--- src/rtl/mdu_pkg.sv ---
// Shared types and constants for the iterative multiply/divide unit.
package mdu_pkg;

   localparam int MD_W     = 32;
   localparam int MD_CNT_W = $clog2(MD_W);

   // OP[0] = 1 selects the unsigned flavour, OP[1] = 1 selects divide.
   typedef enum logic [1:0] {
      MD_MULT  = 2'b00,
      MD_MULTU = 2'b01,
      MD_DIV   = 2'b10,
      MD_DIVU  = 2'b11
   } md_op_t;

   typedef enum logic [1:0] {
      S_IDLE = 2'd0,
      S_LOAD = 2'd1,
      S_ITER = 2'd2,
      S_FIX  = 2'd3
   } md_state_t;

   function automatic logic md_is_signed(input md_op_t op);
      return ~op[0];
   endfunction

   function automatic logic md_is_div(input md_op_t op);
      return op[1];
   endfunction

endpackage

--- src/rtl/mdu_addsub.sv ---
// W+1-bit adder/subtractor shared by the multiply and divide iterations.
// cb is bit W of the W+1-bit result: the carry for a zero-extended add,
// the borrow for a restoring-divide trial subtraction.
module mdu_addsub #(
   parameter int W = 32
) (
   input  logic [W:0]   a,
   input  logic [W:0]   b,
   input  logic         sub,
   output logic [W-1:0] sum,
   output logic         cb
);

   logic [W:0] res;

   // Two's-complement add of a and (b or ~b), with sub as carry-in.
   always_comb begin
      res = a + (sub ? ~b : b) + {{W{1'b0}}, sub};
      sum = res[W-1:0];
      cb  = res[W];
   end

endmodule

--- src/rtl/muldiv_seq.sv ---
// Iterative multiply/divide sequencer owning the HI/LO registers.
// One shift-add (multiply) or restoring trial subtract (divide) per clock.
// acc_hi/acc_lo hold {partial product, multiplier} or {remainder, quotient};
// opb holds the multiplicand or divisor. Signed ops work on magnitudes and
// fix the sign in the FIX state.
module muldiv_seq
   import mdu_pkg::*;
#(
   parameter int W     = MD_W,
   parameter int CNT_W = MD_CNT_W
) (
   input  logic         CLK,
   input  logic         RESET_N,
   input  logic         START,
   input  logic [1:0]   OP,
   input  logic [W-1:0] A,
   input  logic [W-1:0] B,
   input  logic         ABORT,
   input  logic         WE_HI,
   input  logic         WE_LO,
   input  logic [W-1:0] WD,
   output logic         BUSY,
   output logic         DONE,
   output logic [W-1:0] HI,
   output logic [W-1:0] LO
);

   md_state_t      state_q, state_d;
   md_op_t         op_q, op_d;
   logic [CNT_W-1:0] cnt_q, cnt_d;
   logic [W-1:0]   acc_hi_q, acc_hi_d;
   logic [W-1:0]   acc_lo_q, acc_lo_d;
   logic [W-1:0]   opb_q, opb_d;
   logic [W-1:0]   hi_q, hi_d;
   logic [W-1:0]   lo_q, lo_d;
   logic           neg_quo_q, neg_quo_d;
   logic           neg_rem_q, neg_rem_d;
   logic           div0_q, div0_d;
   logic           done_q, done_d;

   logic [W:0]     add_a;
   logic [W:0]     add_b;
   logic           add_sub;
   logic [W-1:0]   add_sum;
   logic           add_cb;

   logic [2*W-1:0] prod_fix;
   logic [W-1:0]   quo_fix;
   logic [W-1:0]   rem_fix;
   logic           op_signed;

   mdu_addsub #(.W(W)) u_addsub (
      .a   (add_a),
      .b   (add_b),
      .sub (add_sub),
      .sum (add_sum),
      .cb  (add_cb)
   );

   // Steer the shared adder: trial subtract for divide, conditional add for multiply.
   always_comb begin
      if (md_is_div(op_q)) begin
         add_a   = {acc_hi_q, acc_lo_q[W-1]};
         add_b   = {1'b0, opb_q};
         add_sub = 1'b1;
      end else begin
         add_a   = {1'b0, acc_hi_q};
         add_b   = acc_lo_q[0] ? {1'b0, opb_q} : '0;
         add_sub = 1'b0;
      end
   end

   // Sign-corrected results presented to HI/LO when leaving FIX.
   always_comb begin
      op_signed = md_is_signed(op_q);
      prod_fix  = {acc_hi_q, acc_lo_q};
      quo_fix   = acc_lo_q;
      rem_fix   = acc_hi_q;
      if (op_signed && neg_quo_q) begin
         prod_fix = -{acc_hi_q, acc_lo_q};
         quo_fix  = -acc_lo_q;
      end
      if (op_signed && neg_rem_q) begin
         rem_fix = -acc_hi_q;
      end
      // Divide by zero: quotient is all ones; the remainder path already
      // reproduces the dividend since nothing was ever subtracted.
      if (div0_q) begin
         quo_fix = '1;
      end
   end

   // Next-state and datapath control for IDLE -> LOAD -> ITER -> FIX.
   always_comb begin
      state_d   = state_q;
      op_d      = op_q;
      cnt_d     = cnt_q;
      acc_hi_d  = acc_hi_q;
      acc_lo_d  = acc_lo_q;
      opb_d     = opb_q;
      hi_d      = hi_q;
      lo_d      = lo_q;
      neg_quo_d = neg_quo_q;
      neg_rem_d = neg_rem_q;
      div0_d    = div0_q;
      done_d    = 1'b0;

      case (state_q)
         S_IDLE: begin
            if (WE_HI) hi_d = WD;
            if (WE_LO) lo_d = WD;
            if (START && !ABORT) begin
               state_d  = S_LOAD;
               op_d     = md_op_t'(OP);
               acc_lo_d = A;
               opb_d    = B;
            end
         end
         S_LOAD: begin
            if (ABORT) begin
               state_d = S_IDLE;
            end else begin
               // Multiply is commutative, so A always sits in acc_lo and B in
               // opb: A is multiplier or dividend, B multiplicand or divisor.
               if (md_is_signed(op_q)) begin
                  acc_lo_d  = acc_lo_q[W-1] ? -acc_lo_q : acc_lo_q;
                  opb_d     = opb_q[W-1] ? -opb_q : opb_q;
                  neg_quo_d = acc_lo_q[W-1] ^ opb_q[W-1];
                  neg_rem_d = acc_lo_q[W-1];
               end else begin
                  neg_quo_d = 1'b0;
                  neg_rem_d = 1'b0;
               end
               div0_d   = md_is_div(op_q) && (opb_q == '0);
               acc_hi_d = '0;
               cnt_d    = '0;
               state_d  = S_ITER;
            end
         end
         S_ITER: begin
            if (ABORT) begin
               state_d = S_IDLE;
               cnt_d   = '0;
            end else begin
               if (md_is_div(op_q)) begin
                  // Borrow set: restore the shifted remainder and shift in 0.
                  acc_hi_d = add_cb ? add_a[W-1:0] : add_sum;
                  acc_lo_d = {acc_lo_q[W-2:0], ~add_cb};
               end else begin
                  // The carry-out becomes the new top bit of the partial product.
                  acc_hi_d = {add_cb, add_sum[W-1:1]};
                  acc_lo_d = {add_sum[0], acc_lo_q[W-1:1]};
               end
               cnt_d = cnt_q + 1'b1;
               if (cnt_q == CNT_W'(W - 1)) begin
                  state_d = S_FIX;
               end
            end
         end
         S_FIX: begin
            state_d = S_IDLE;
            if (!ABORT) begin
               done_d = 1'b1;
               if (md_is_div(op_q)) begin
                  hi_d = rem_fix;
                  lo_d = quo_fix;
               end else begin
                  hi_d = prod_fix[2*W-1:W];
                  lo_d = prod_fix[W-1:0];
               end
            end
         end
         default: begin
            state_d = S_IDLE;
         end
      endcase
   end

   // State and datapath registers with synchronous active-low reset.
   always_ff @(posedge CLK) begin
      if (!RESET_N) begin
         state_q   <= S_IDLE;
         op_q      <= MD_MULT;
         cnt_q     <= '0;
         acc_hi_q  <= '0;
         acc_lo_q  <= '0;
         opb_q     <= '0;
         hi_q      <= '0;
         lo_q      <= '0;
         neg_quo_q <= 1'b0;
         neg_rem_q <= 1'b0;
         div0_q    <= 1'b0;
         done_q    <= 1'b0;
      end else begin
         state_q   <= state_d;
         op_q      <= op_d;
         cnt_q     <= cnt_d;
         acc_hi_q  <= acc_hi_d;
         acc_lo_q  <= acc_lo_d;
         opb_q     <= opb_d;
         hi_q      <= hi_d;
         lo_q      <= lo_d;
         neg_quo_q <= neg_quo_d;
         neg_rem_q <= neg_rem_d;
         div0_q    <= div0_d;
         done_q    <= done_d;
      end
   end

   assign BUSY = (state_q != S_IDLE);
   assign DONE = done_q;
   assign HI   = hi_q;
   assign LO   = lo_q;

endmodule

--- config.mk ---
export PLATFORM = asap7
export DESIGN_NAME = muldiv_seq
export DESIGN_NICKNAME = d
export VERILOG_FILES = /design/src/rtl/mdu_pkg.sv /design/src/rtl/mdu_addsub.sv /design/src/rtl/muldiv_seq.sv
export SDC_FILE = /design/constraint.sdc
export NUM_CORES = 1
export LEC_CHECK = 0
export BUFFER_PORTS_ARGS = -buffer_cell BUFx2_ASAP7_75t_R
export CAP_MARGIN = 20
export CORE_MARGIN = 1.2
export CORE_UTILIZATION = 35
export CORNER = TC
export CTS_CLUSTER_DIAMETER = 10
export DETAILED_ROUTE_END_ITERATION = 10
export MAX_ROUTING_LAYER = M5
export SLEW_MARGIN = 20
export SYNTH_ARGS = -nofsm -noshare
export SYNTH_HDL_FRONTEND = slang
export SYNTH_SLANG_ARGS = --single-unit
--- constraint.sdc ---
# times in ps, capacitances in fF
create_clock -name CLK -period 1550 [get_ports CLK]
set_clock_uncertainty 20 [all_clocks]
set_input_delay 77.5 -clock CLK [delete_from_list [all_inputs] [get_ports CLK]]
set_output_delay 77.5 -clock CLK [all_outputs]
set_load 2 [all_outputs]
==> key figures, run 1 <==
Setup path
  – CP peak stage delay: 127 ps
  – Crit path cell chain: INVx4 -> BUFx3 -> OA211x2 -> OA21x2 -> AOI221x1 -> AOI21x1 -> OA31x2 -> OAI21x1 -> AO21x1 -> AND3x1 -> AOI211x1 -> OA211x2
  – Crit path launch: op_q[1]$_SDFFE_PN0P_
  – Crit start category: flop
  – WP data arrival: 808 ps
  – CP Capture Type: flop
  – Slowest cell on the critical path: DFFHQNx3
  – Crit Path Max Fanout: 59
  – Worst r2r dst: acc_hi_q[30]$_SDFFE_PN0P_
  – Worst r2r path cells: 12
  – CP most frequent cell: OA211x2
  – Setup crit end: acc_hi_q[30]$_SDFFE_PN0P_
  – Worst r2r src: op_q[1]$_SDFFE_PN0P_
  – R2r setup slk: 794 ps
  – Worst path required time: 1602 ps
  – Crit Path Class: flop to flop

Final layout
  – N_diodes: 0
  – Area Overhead vs Synth: 6.09%
  – Fill cell count: 3652
  – Reg area: 50.5 um^2
  – Share of cells above drive strength 1: 0.393
  – Combined area of the multi-input logic cells: 190 um^2
  – Final cell utilization of the core: 0.377
  – # nets final: 2472

Clocking
  – Post-CTS sizing: 0
  – Clock Sinks: 173
  – Post-CTS Setup Inserts: 0
  – Max clock buf depth: 2
  – CTS tree: done
  – Worst-Skew Late Latency: 91 ps
  – Clk slew on worst S/H paths: 17 ps
  – Hold-fix buffers, CTS: 0
  – CTS Buf Count: 17
  – CTS H-Tree Depth: 4
  – Clk root buf: BUFx8

Floorplanning
  – Initial Utilization: 0.355
  – Number of top-level pins: 170
  – Core area: 751 um^2
  – Core Rows: 101
  – Die area: 901 um^2
  – Die Y: 30.0 um
  – Die width: 30.0 um

Timing
  – Count of final max-slew check failures: 0
  – TNS Setup: 0 ps
  – Final hold violations: 0
  – Final min period: 756 ps
  – RSZ-0062 raised after global routing: no
  – Worst-margin pin slew: 278 ps
  – Setup violations, final: 0
  – Slew headroom: 0.131
  – Max frequency: 1320 MHz
  – Final WS setup: 794 ps
  – Crit share post-route: 0.488

Worst hold path
  – Worst Hold Class: primary input to flop

Synth
  – Sequential-to-total area share from yosys stat: 0.189
  – Yosys reg bits: 173
  – Synth unique cells: 45
  – Cells after synthesis: 2372
  – Syn_nets: 2478
  – Ys Warns: 1
  – Post-synthesis instance area: 267 um^2
  – Synth Area per Inst: 0.113 um^2

Pwr
  – Total chip power: 462 uW
  – VDD IR max: 1.22 mV
  – Leakage power: 270 nW
  – Pwr dens: 1630 nW/um^2

Global routing
  – Global-route usage over all layers: 0.135
  – Largest net degree at the start of global routing: 80
  – First-pass GRT wire length: 11700 um
  – Vias in the first global route: 19600
  – GRT overflow: 0

Place
  – Pre-CTS WS: 807 ps
  – Post-DP HPWL: 6040 um
  – GP Congestion: 0.660
  – IO Port Bufs: 169

Routing
  – Iteration-0 DRC Markers: 687
  – Vias post-DR: 23000
  – Number of iterations in the first detailed-routing pass: 5
  – DR DRC count: 0
  – Post-route ant nets: 0
  – WL/cell: 3.06 um
  – Routed vias/inst: 8.74
  – Routed wire length: 8040 um

Status
  – Status: finished clean

Flow run
  – Number of max-cap violations: 0
flip-flops by register name, indices dropped and copies added, names as in the netlist:
| register | flops |
|---|---|
| DONE | 1 |
| HI | 32 |
| LO | 32 |
| acc_hi_q | 32 |
| acc_lo_q | 32 |
| cnt_q | 5 |
| div0_q | 1 |
| neg_quo_q | 1 |
| neg_rem_q | 1 |
| op_q | 2 |
| opb_q | 32 |
| state_q | 2 |
worst max-delay path: cells and delay by family, from the launching register on:
kind	cells	cell delay (ps)
compound gates	9	328
buf+inv	2	162
flops	1	127
simple gates	1	86
logic make-up after synthesis:
logic type / after synthesis / share of synthesized area
buffers and inverters: 436 / 0.0980
adders and majority gates: 12 / 0.00645
DFF: 173 / 0.189
and+or+nand+nor: 759 / 0.262
AOI/OAI and AO/OA: 871 / 0.372
xor gates and xnor gates: 121 / 0.0728
cell usage after synthesis, drive strengths merged:
cell type	count	area, um^2
NOR2	82	7.17
AO22	41	5.38
AOI22	9	1.31
OA22	8	1.17
AO21	272	23.8
NAND3	9	1.44
OAI22	9	1.31
FA	2	0.408
AO32	59	6.90
MAJ	10	1.31
OR4	11	1.12
XNOR2	102	16.4
INV	209	9.14
AO31	16	3.73
AOI221	8	1.63
AOI21	38	4.43
AND4	42	4.34
AND3	120	10.5
OA31	6	1.31
NAND2	154	13.5
OR3	91	7.98
XOR2	19	3.05
AO211	5	1.17
OAI21	39	4.55
OA211	129	15.0
NOR3	12	1.92
AO221	41	5.98
AND5	17	2.51
DFFHQN	173	50.4
AOI211	21	3.67
BUF	227	17.0
AND2	164	14.3
OA21	163	16.6
OR2	57	4.99
AO222	7	1.22
stage by stage:
step / hold slack (ps) / area [um^2] / std cells
floorplan: 36.4 / 267 / 2372
detailed placement: 38.9 / 272 / 2594
finish: 6.24 / 283 / 2632
CTS: 1.13 / 282 / 2626
global route: 0.800 / 283 / 2632
global placement: 39.0 / 272 / 2588
layout by cell type, fill, tap and decap left out, types with 100 or more instances in the layout:
cell	n
OA21x2	163
AND2x2	164
XNOR2x2	100
AO21x1	272
INVx1	207
AND3x1	118
BUFx2	168
DFFHQNx1	171
OA211x2	129
NAND2x1	153
report_power, final:
group	switching (mW)	internal, mW
clock	0.0764	0.0825
combinational	0.0742	0.0735
sequential	0.0131	0.142
total	0.164	0.298
worst min path at each step:
stage,start,to,slack [ps],cells after the start
3_3_place_gp,HI[8]$_SDFFE_PN0P_,HI[8]$_SDFFE_PN0P_,39,1
3_5_place_dp,HI[17]$_SDFFE_PN0P_,HI[17]$_SDFFE_PN0P_,39,1
4_1_cts,B[0],opb_q[0]$_SDFFE_PN0P_,1,2
6_report,WD[3],HI[3]$_SDFFE_PN0P_,6,3
5_1_grt,B[0],opb_q[0]$_SDFFE_PN0P_,0.8,2
2_1_floorplan,HI[17]$_SDFFE_PN0P_,HI[17]$_SDFFE_PN0P_,36,1
area by class of cell:
| class | count | share of cell area |
|---|---|---|
| Tap cell | 253 | 0.0261 |
| Sequential cell | 173 | 0.178 |
| Clock buffer | 17 | 0.0187 |
| Clock inverter | 15 | 0.0148 |
| Inverter | 209 | 0.0325 |
| Timing Repair Buffer | 202 | 0.0575 |
| Multi-Input combinational cell | 1763 | 0.672 |
layer usage:
layer  GRT usage  wire length, um  vias up  share of wire
M5        0.0159              128        0          0.016
M3         0.188             3550     1763           0.44
M1             -                -     8423              -
M6             -                0        0              0
M4        0.0291              968      131           0.12
M7             -                0        -              0
M2         0.272             3390    12700           0.42
No activity file was read; power rests on OpenSTA's default activity.
==> run 2, diff against run 1 <==
==> constraint.sdc (replaced) <==
# times in ps, capacitances in fF
create_clock -name CLK -period 645 [get_ports CLK]
set_clock_uncertainty 20 [all_clocks]
set_input_delay 32.25 -clock CLK [delete_from_list [all_inputs] [get_ports CLK]]
set_output_delay 32.25 -clock CLK [all_outputs]
set_load 2 [all_outputs]
==> key figures, run 2 (same netlist as run 1, synthesis figures left out) <==
Floorplanning
  – Core Rows: 101
  – Die Y: 30.0 um
  – Die width: 30.0 um
  – Core area: 751 um^2
  – Initial Utilization: 0.355
  – Die area: 901 um^2
  – Number of top-level pins: 170

Global routing
  – Global-route usage over all layers: 0.137
  – Largest net degree at the start of global routing: 117
  – First-pass GRT wire length: 12000 um
  – GRT overflow: 0
  – Vias in the first global route: 20500

Routing
  – Post-route ant nets: 0
  – Wire length on M2: 3480 um
  – WL/cell: 2.89 um
  – M4 WL: 914 um
  – Iteration-0 DRC Markers: 625
  – Number of iterations in the first detailed-routing pass: 5
  – Vias post-DR: 23700
  – Routed vias/inst: 8.44
  – DR DRC count: 0
  – M3 wire len: 3560 um
  – Routed wire length: 8120 um

Status
  – Failing checks: negative setup slack
  – Status: complete, but fails checks

Setup path
  – CP most frequent cell: OA211x2
  – Crit Path Class: flop to flop
  – Slowest cell on the critical path: OA211x2
  – Crit start category: flop
  – Crit path cell chain: BUFx10 -> OA211x2 -> OAI21x1 -> OA211x2 -> AO211x2 -> AO22x1 -> AND2x2 -> AO21x1 -> NAND2x2 -> AO221x1 -> OAI22x1
  – Crit Path Max Fanout: 116
  – CP peak stage delay: 111 ps
  – CP Capture Type: flop
  – Worst path required time: 686 ps
  – WP data arrival: 715 ps

Pwr
  – Sw Pwr: 397 uW
  – Leakage power: 285 nW
  – Part of the power in registers: 0.326
  – Logic gate share of total power: 0.336
  – Pwr dens: 3800 nW/um^2
  – Clock power frac: 0.338
  – Total chip power: 1.13 mW
  – VDD IR max: 2.58 mV
  – P_int: 732 uW
  – Net Sw Frac: 0.352

Flow run
  – Number of max-cap violations: 0

Clocking
  – CTS Buf Count: 17
  – Max clock buf depth: 2
  – Clk slew on worst S/H paths: 17 ps
  – Clk root buf: BUFx8
  – CTS tree: done
  – Post-CTS Setup Inserts: 0
  – Clock Sinks: 173
  – CTS H-Tree Depth: 4
  – Worst-Skew Late Latency: 92 ps

Final layout
  – Commonest non-fill, non-tap cells in the layout: BUFx2 (342), AO21x1 (272), INVx1 (207)
  – Area Overhead vs Synth: 11.3%
  – N_diodes: 0
  – # nets final: 2654
  – Commonest non-fill, non-tap cell in the layout: BUFx2
  – Share of cells above drive strength 1: 0.436
  – Finished Layout Cells: 2814

Place
  – IO Port Bufs: 169
  – Placed insts: 2605
  – Pre-CTS WS: 21.1 ps
  – GP Congestion: 0.694
  – Post-DP HPWL: 6000 um

Timing
  – Crit share post-route: 1.04
  – Setup violations, final: 28
  – RSZ-0062 raised after global routing: no
  – Count of final max-slew check failures: 0
  – Final min period: 674 ps
  – Final hold violations: 0
  – Max frequency: 1480 MHz
  – Worst-margin pin slew: 299 ps
  – Slew headroom: 0.0651
  – Final WS setup: -28.9 ps

Worst hold path
  – Worst Hold Class: primary input to flop
run 2: cell types whose count changed in the layout (fill, tap and decap cells not counted), sizes merged:
cell | previous run | this run
INV | 214 | 212
CKINVDC | 10 | 12
BUF | 219 | 401
run 2: critical path: cells and delay by family (launching register included):
kind / cells / cell delay [ps]
flip-flops: 1 / 86
buffers and inverters: 1 / 45
AO/OA/AOI/OAI: 8 / 336
AND/OR/NAND/NOR: 2 / 75
run 2: metal layers:
metal | up-vias | part of all wire | global-route usage
M1 | 8788 | - | -
M2 | 13000 | 0.43 | 0.279
M3 | 1771 | 0.44 | 0.190
M4 | 148 | 0.11 | 0.0248
M5 | 0 | 0.021 | 0.0201
M6 | 0 | 0 | -
M7 | - | 0 | -
run 2: area by class of cell:
type	instances	area, um^2
Clock inverter	15	4.42
Multi-Input combinational cell	1763	190
Clock buffer	17	5.31
Tap cell	253	7.38
Timing Repair Buffer	384	29.8
Inverter	209	9.20
Sequential cell	173	50.5
Fill cell	3709	454
run 2: timing repair:
item / in CTS / in global routing
gates resized for setup: 0 / 1
hold buffers: 170 / 4
endpoints found under the setup margin: 0 / 8
endpoints found under the hold margin: 125 / 4
run 2: final timing paths:
path / slack (ps) / startpoint / end / depth (start not counted)
min: 3 / WD[21] / LO[21]$_SDFFE_PN0P_ / 6
max reg2reg: -29 / op_q[1]$_SDFFE_PN0P_ / acc_hi_q[14]$_SDFFE_PN0P_ / 11
max: -29 / op_q[1]$_SDFFE_PN0P_ / acc_hi_q[14]$_SDFFE_PN0P_ / 11
min reg2reg: 40 / HI[28]$_SDFFE_PN0P_ / HI[28]$_SDFFE_PN0P_ / 1
run 2: power groups by stage:
stage,Clock (mW),Combinational (mW),Sequential [mW]
2_1_floorplan,0,0.327,0.362
3_3_place_gp,0,0.352,0.378
3_5_place_dp,0,0.356,0.379
4_1_cts,0.383,0.375,0.369
5_1_grt,0.394,0.395,0.369
6_report,0.381,0.380,0.368
run 2: through the flow:
step                cell area, um^2  hold slack [ps]   util  TNS [ps]
global route                    297            0.561  0.395         0
finish                          297             3.24  0.395      -396
floorplan                       269             26.4      -      -807
global placement                273             38.6  0.364         0
detailed placement              274             38.8  0.365         0
CTS                             296            0.124  0.394         0
==> run 3, diff against run 2 <==
--- a/config.mk
+++ b/config.mk
@@ -7,6 +7,7 @@
 export LEC_CHECK = 0
 export BUFFER_PORTS_ARGS = -buffer_cell BUFx2_ASAP7_75t_R
 export CAP_MARGIN = 20
+export CORE_ASPECT_RATIO = 1.75
 export CORE_MARGIN = 1.2
 export CORE_UTILIZATION = 35
 export CORNER = TC
==> key figures, run 3 (same netlist as run 1, synthesis figures left out) <==
Status
  – Status: complete, but fails checks
  – Failing checks: negative setup slack

Floorplanning
  – Die Y: 38.9 um
  – Initial Utilization: 0.355
  – Core Rows: 134
  – Number of top-level pins: 170
  – Die area: 906 um^2
  – Core area: 752 um^2
  – Die width: 23.3 um

Routing
  – Post-route ant nets: 0
  – Routed vias/inst: 8.18
  – DR DRC count: 0
  – Vias post-DR: 23300
  – Number of iterations in the first detailed-routing pass: 7
  – Iteration-0 DRC Markers: 695
  – WL/cell: 2.88 um
  – Routed wire length: 8200 um

Setup path
  – CP Capture Type: flop
  – Crit Path Max Fanout: 97
  – Crit start category: flop
  – WP data arrival: 703 ps
  – Worst r2r path cells: 11
  – Worst path required time: 699 ps
  – Crit Path Class: flop to flop

Clocking
  – Max clock buf depth: 2
  – Clk root buf: BUFx8
  – CTS H-Tree Depth: 4
  – CTS Buf Count: 17
  – Worst-Skew Late Latency: 87 ps
  – CTS tree: done
  – Clk slew on worst S/H paths: 16 ps
  – Clock Sinks: 173
  – Post-CTS Setup Inserts: 0

Worst hold path
  – Hold Path Depth: 4
  – Worst Hold Class: primary input to flop

Timing
  – Crit share post-route: 1.01
  – TNS Setup: -8.52 ps
  – Slew headroom: 0.223
  – Fin Hold WS: 4.70 ps
  – Final WS setup: -3.97 ps
  – Final hold violations: 0
  – Max frequency: 1540 MHz
  – Setup violations, final: 3
  – Worst-margin pin slew: 249 ps
  – Final min period: 649 ps
  – Count of final max-slew check failures: 0

Pwr
  – Leakage power: 287 nW
  – Total chip power: 1.15 mW
  – Pwr dens: 3860 nW/um^2
  – VDD IR max: 2.51 mV

Place
  – Placed insts: 2632
  – Post-DP HPWL: 6250 um
  – GP Congestion: 0.697
  – IO Port Bufs: 169

Final layout
  – Finished Layout Cells: 2847
  – Commonest non-fill, non-tap cells in the layout: BUFx2 (354), AO21x1 (272), INVx1 (208)
  – Area Overhead vs Synth: 11.2%
  – Commonest non-fill, non-tap cell in the layout: BUFx2
  – Final cell utilization of the core: 0.395
  – N_diodes: 0
  – # nets final: 2672
  – Share of cells above drive strength 1: 0.440

Global routing
  – Largest net degree at the start of global routing: 98
  – Vias in the first global route: 21100
  – Global-route usage over all layers: 0.137
  – First-pass GRT wire length: 12100 um
  – GRT overflow: 0

Flow run
  – Number of max-cap violations: 0
==> run 3: cell types whose count changed in the layout (fill, tap and decap cells not counted), moves of 3 or more <==
cell          change
CKINVDCx8         -3
CKINVDCx10        -4
CKINVDCx6p67      -3
INVx3             +4
BUFx2            +12
BUFx3             +8
==> run 3: worst paths after layout <==
kind                                             endpoint  slack (ps)            startpoint
worst min register to register        HI[28]$_SDFFE_PN0P_          39   HI[28]$_SDFFE_PN0P_
worst max register to register  acc_hi_q[11]$_SDFFE_PN0P_          -4  op_q[1]$_SDFFE_PN0P_
worst max-delay path            acc_hi_q[11]$_SDFFE_PN0P_          -4  op_q[1]$_SDFFE_PN0P_
worst min-delay path                opb_q[7]$_SDFFE_PN0P_           5                  B[7]
==> run 3: through the flow <==
step / setup WS, ps / area (um^2)
6_report: -3.97 / 297
5_1_grt: -0.0382 / 297
4_1_cts: 14.1 / 297
3_5_place_dp: 26.0 / 276
3_3_place_gp: 26.0 / 275
2_1_floorplan: -41.3 / 269
==> run 3: timing repair <==
action | 4_1_cts | 5_1_grt
endpoints found under the hold margin | 129 | 0
resized for setup | 0 | 2
hold buffers | 183 | 0
setup endpoints to repair | 0 | 7
==> run 3: final cells by class <==
| type | count | area (um^2) |
|---|---|---|
| fill | 3705 | 455 |
| multi-input combinational | 1763 | 190 |
| sequential | 173 | 50.5 |
| timing repair buffer | 402 | 31.0 |
| inverter | 209 | 9.19 |
| tap | 268 | 7.81 |
| clock buffer | 27 | 7.48 |
| clock inverter | 5 | 0.408 |
==> run 3: layer usage <==
layer  share of wire  vias to the layer above  wire [um]  GRT usage
M1                 -                     8824          -          -
M6                 0                        0          0          -
M7                 0                        -          0          -
M5             0.038                        0        311     0.0318
M4             0.083                      160        677     0.0180
M3              0.54                     1521       4440      0.240
M2              0.34                    12800       2780      0.217
==> run 3: report_power, final <==
part / total [mW] / switching, mW / internal (mW)
clock network: 0.394 / 0.146 / 0.248
logic: 0.383 / 0.191 / 0.193
registers: 0.369 / 0.0254 / 0.343
total: 1.15 / 0.362 / 0.784
==> run 3: critical path: stages, from the launching register on <==
cell and delay, ps:
DFFHQNx3 87, BUFx10 43, OA211x2 97, OAI21x1 23, OA211x2 32, AO211x2 30
AOI211x1 26, OA21x2 31, OR3x2 41, AO21x1 55, OR3x1 41, OA211x2 35
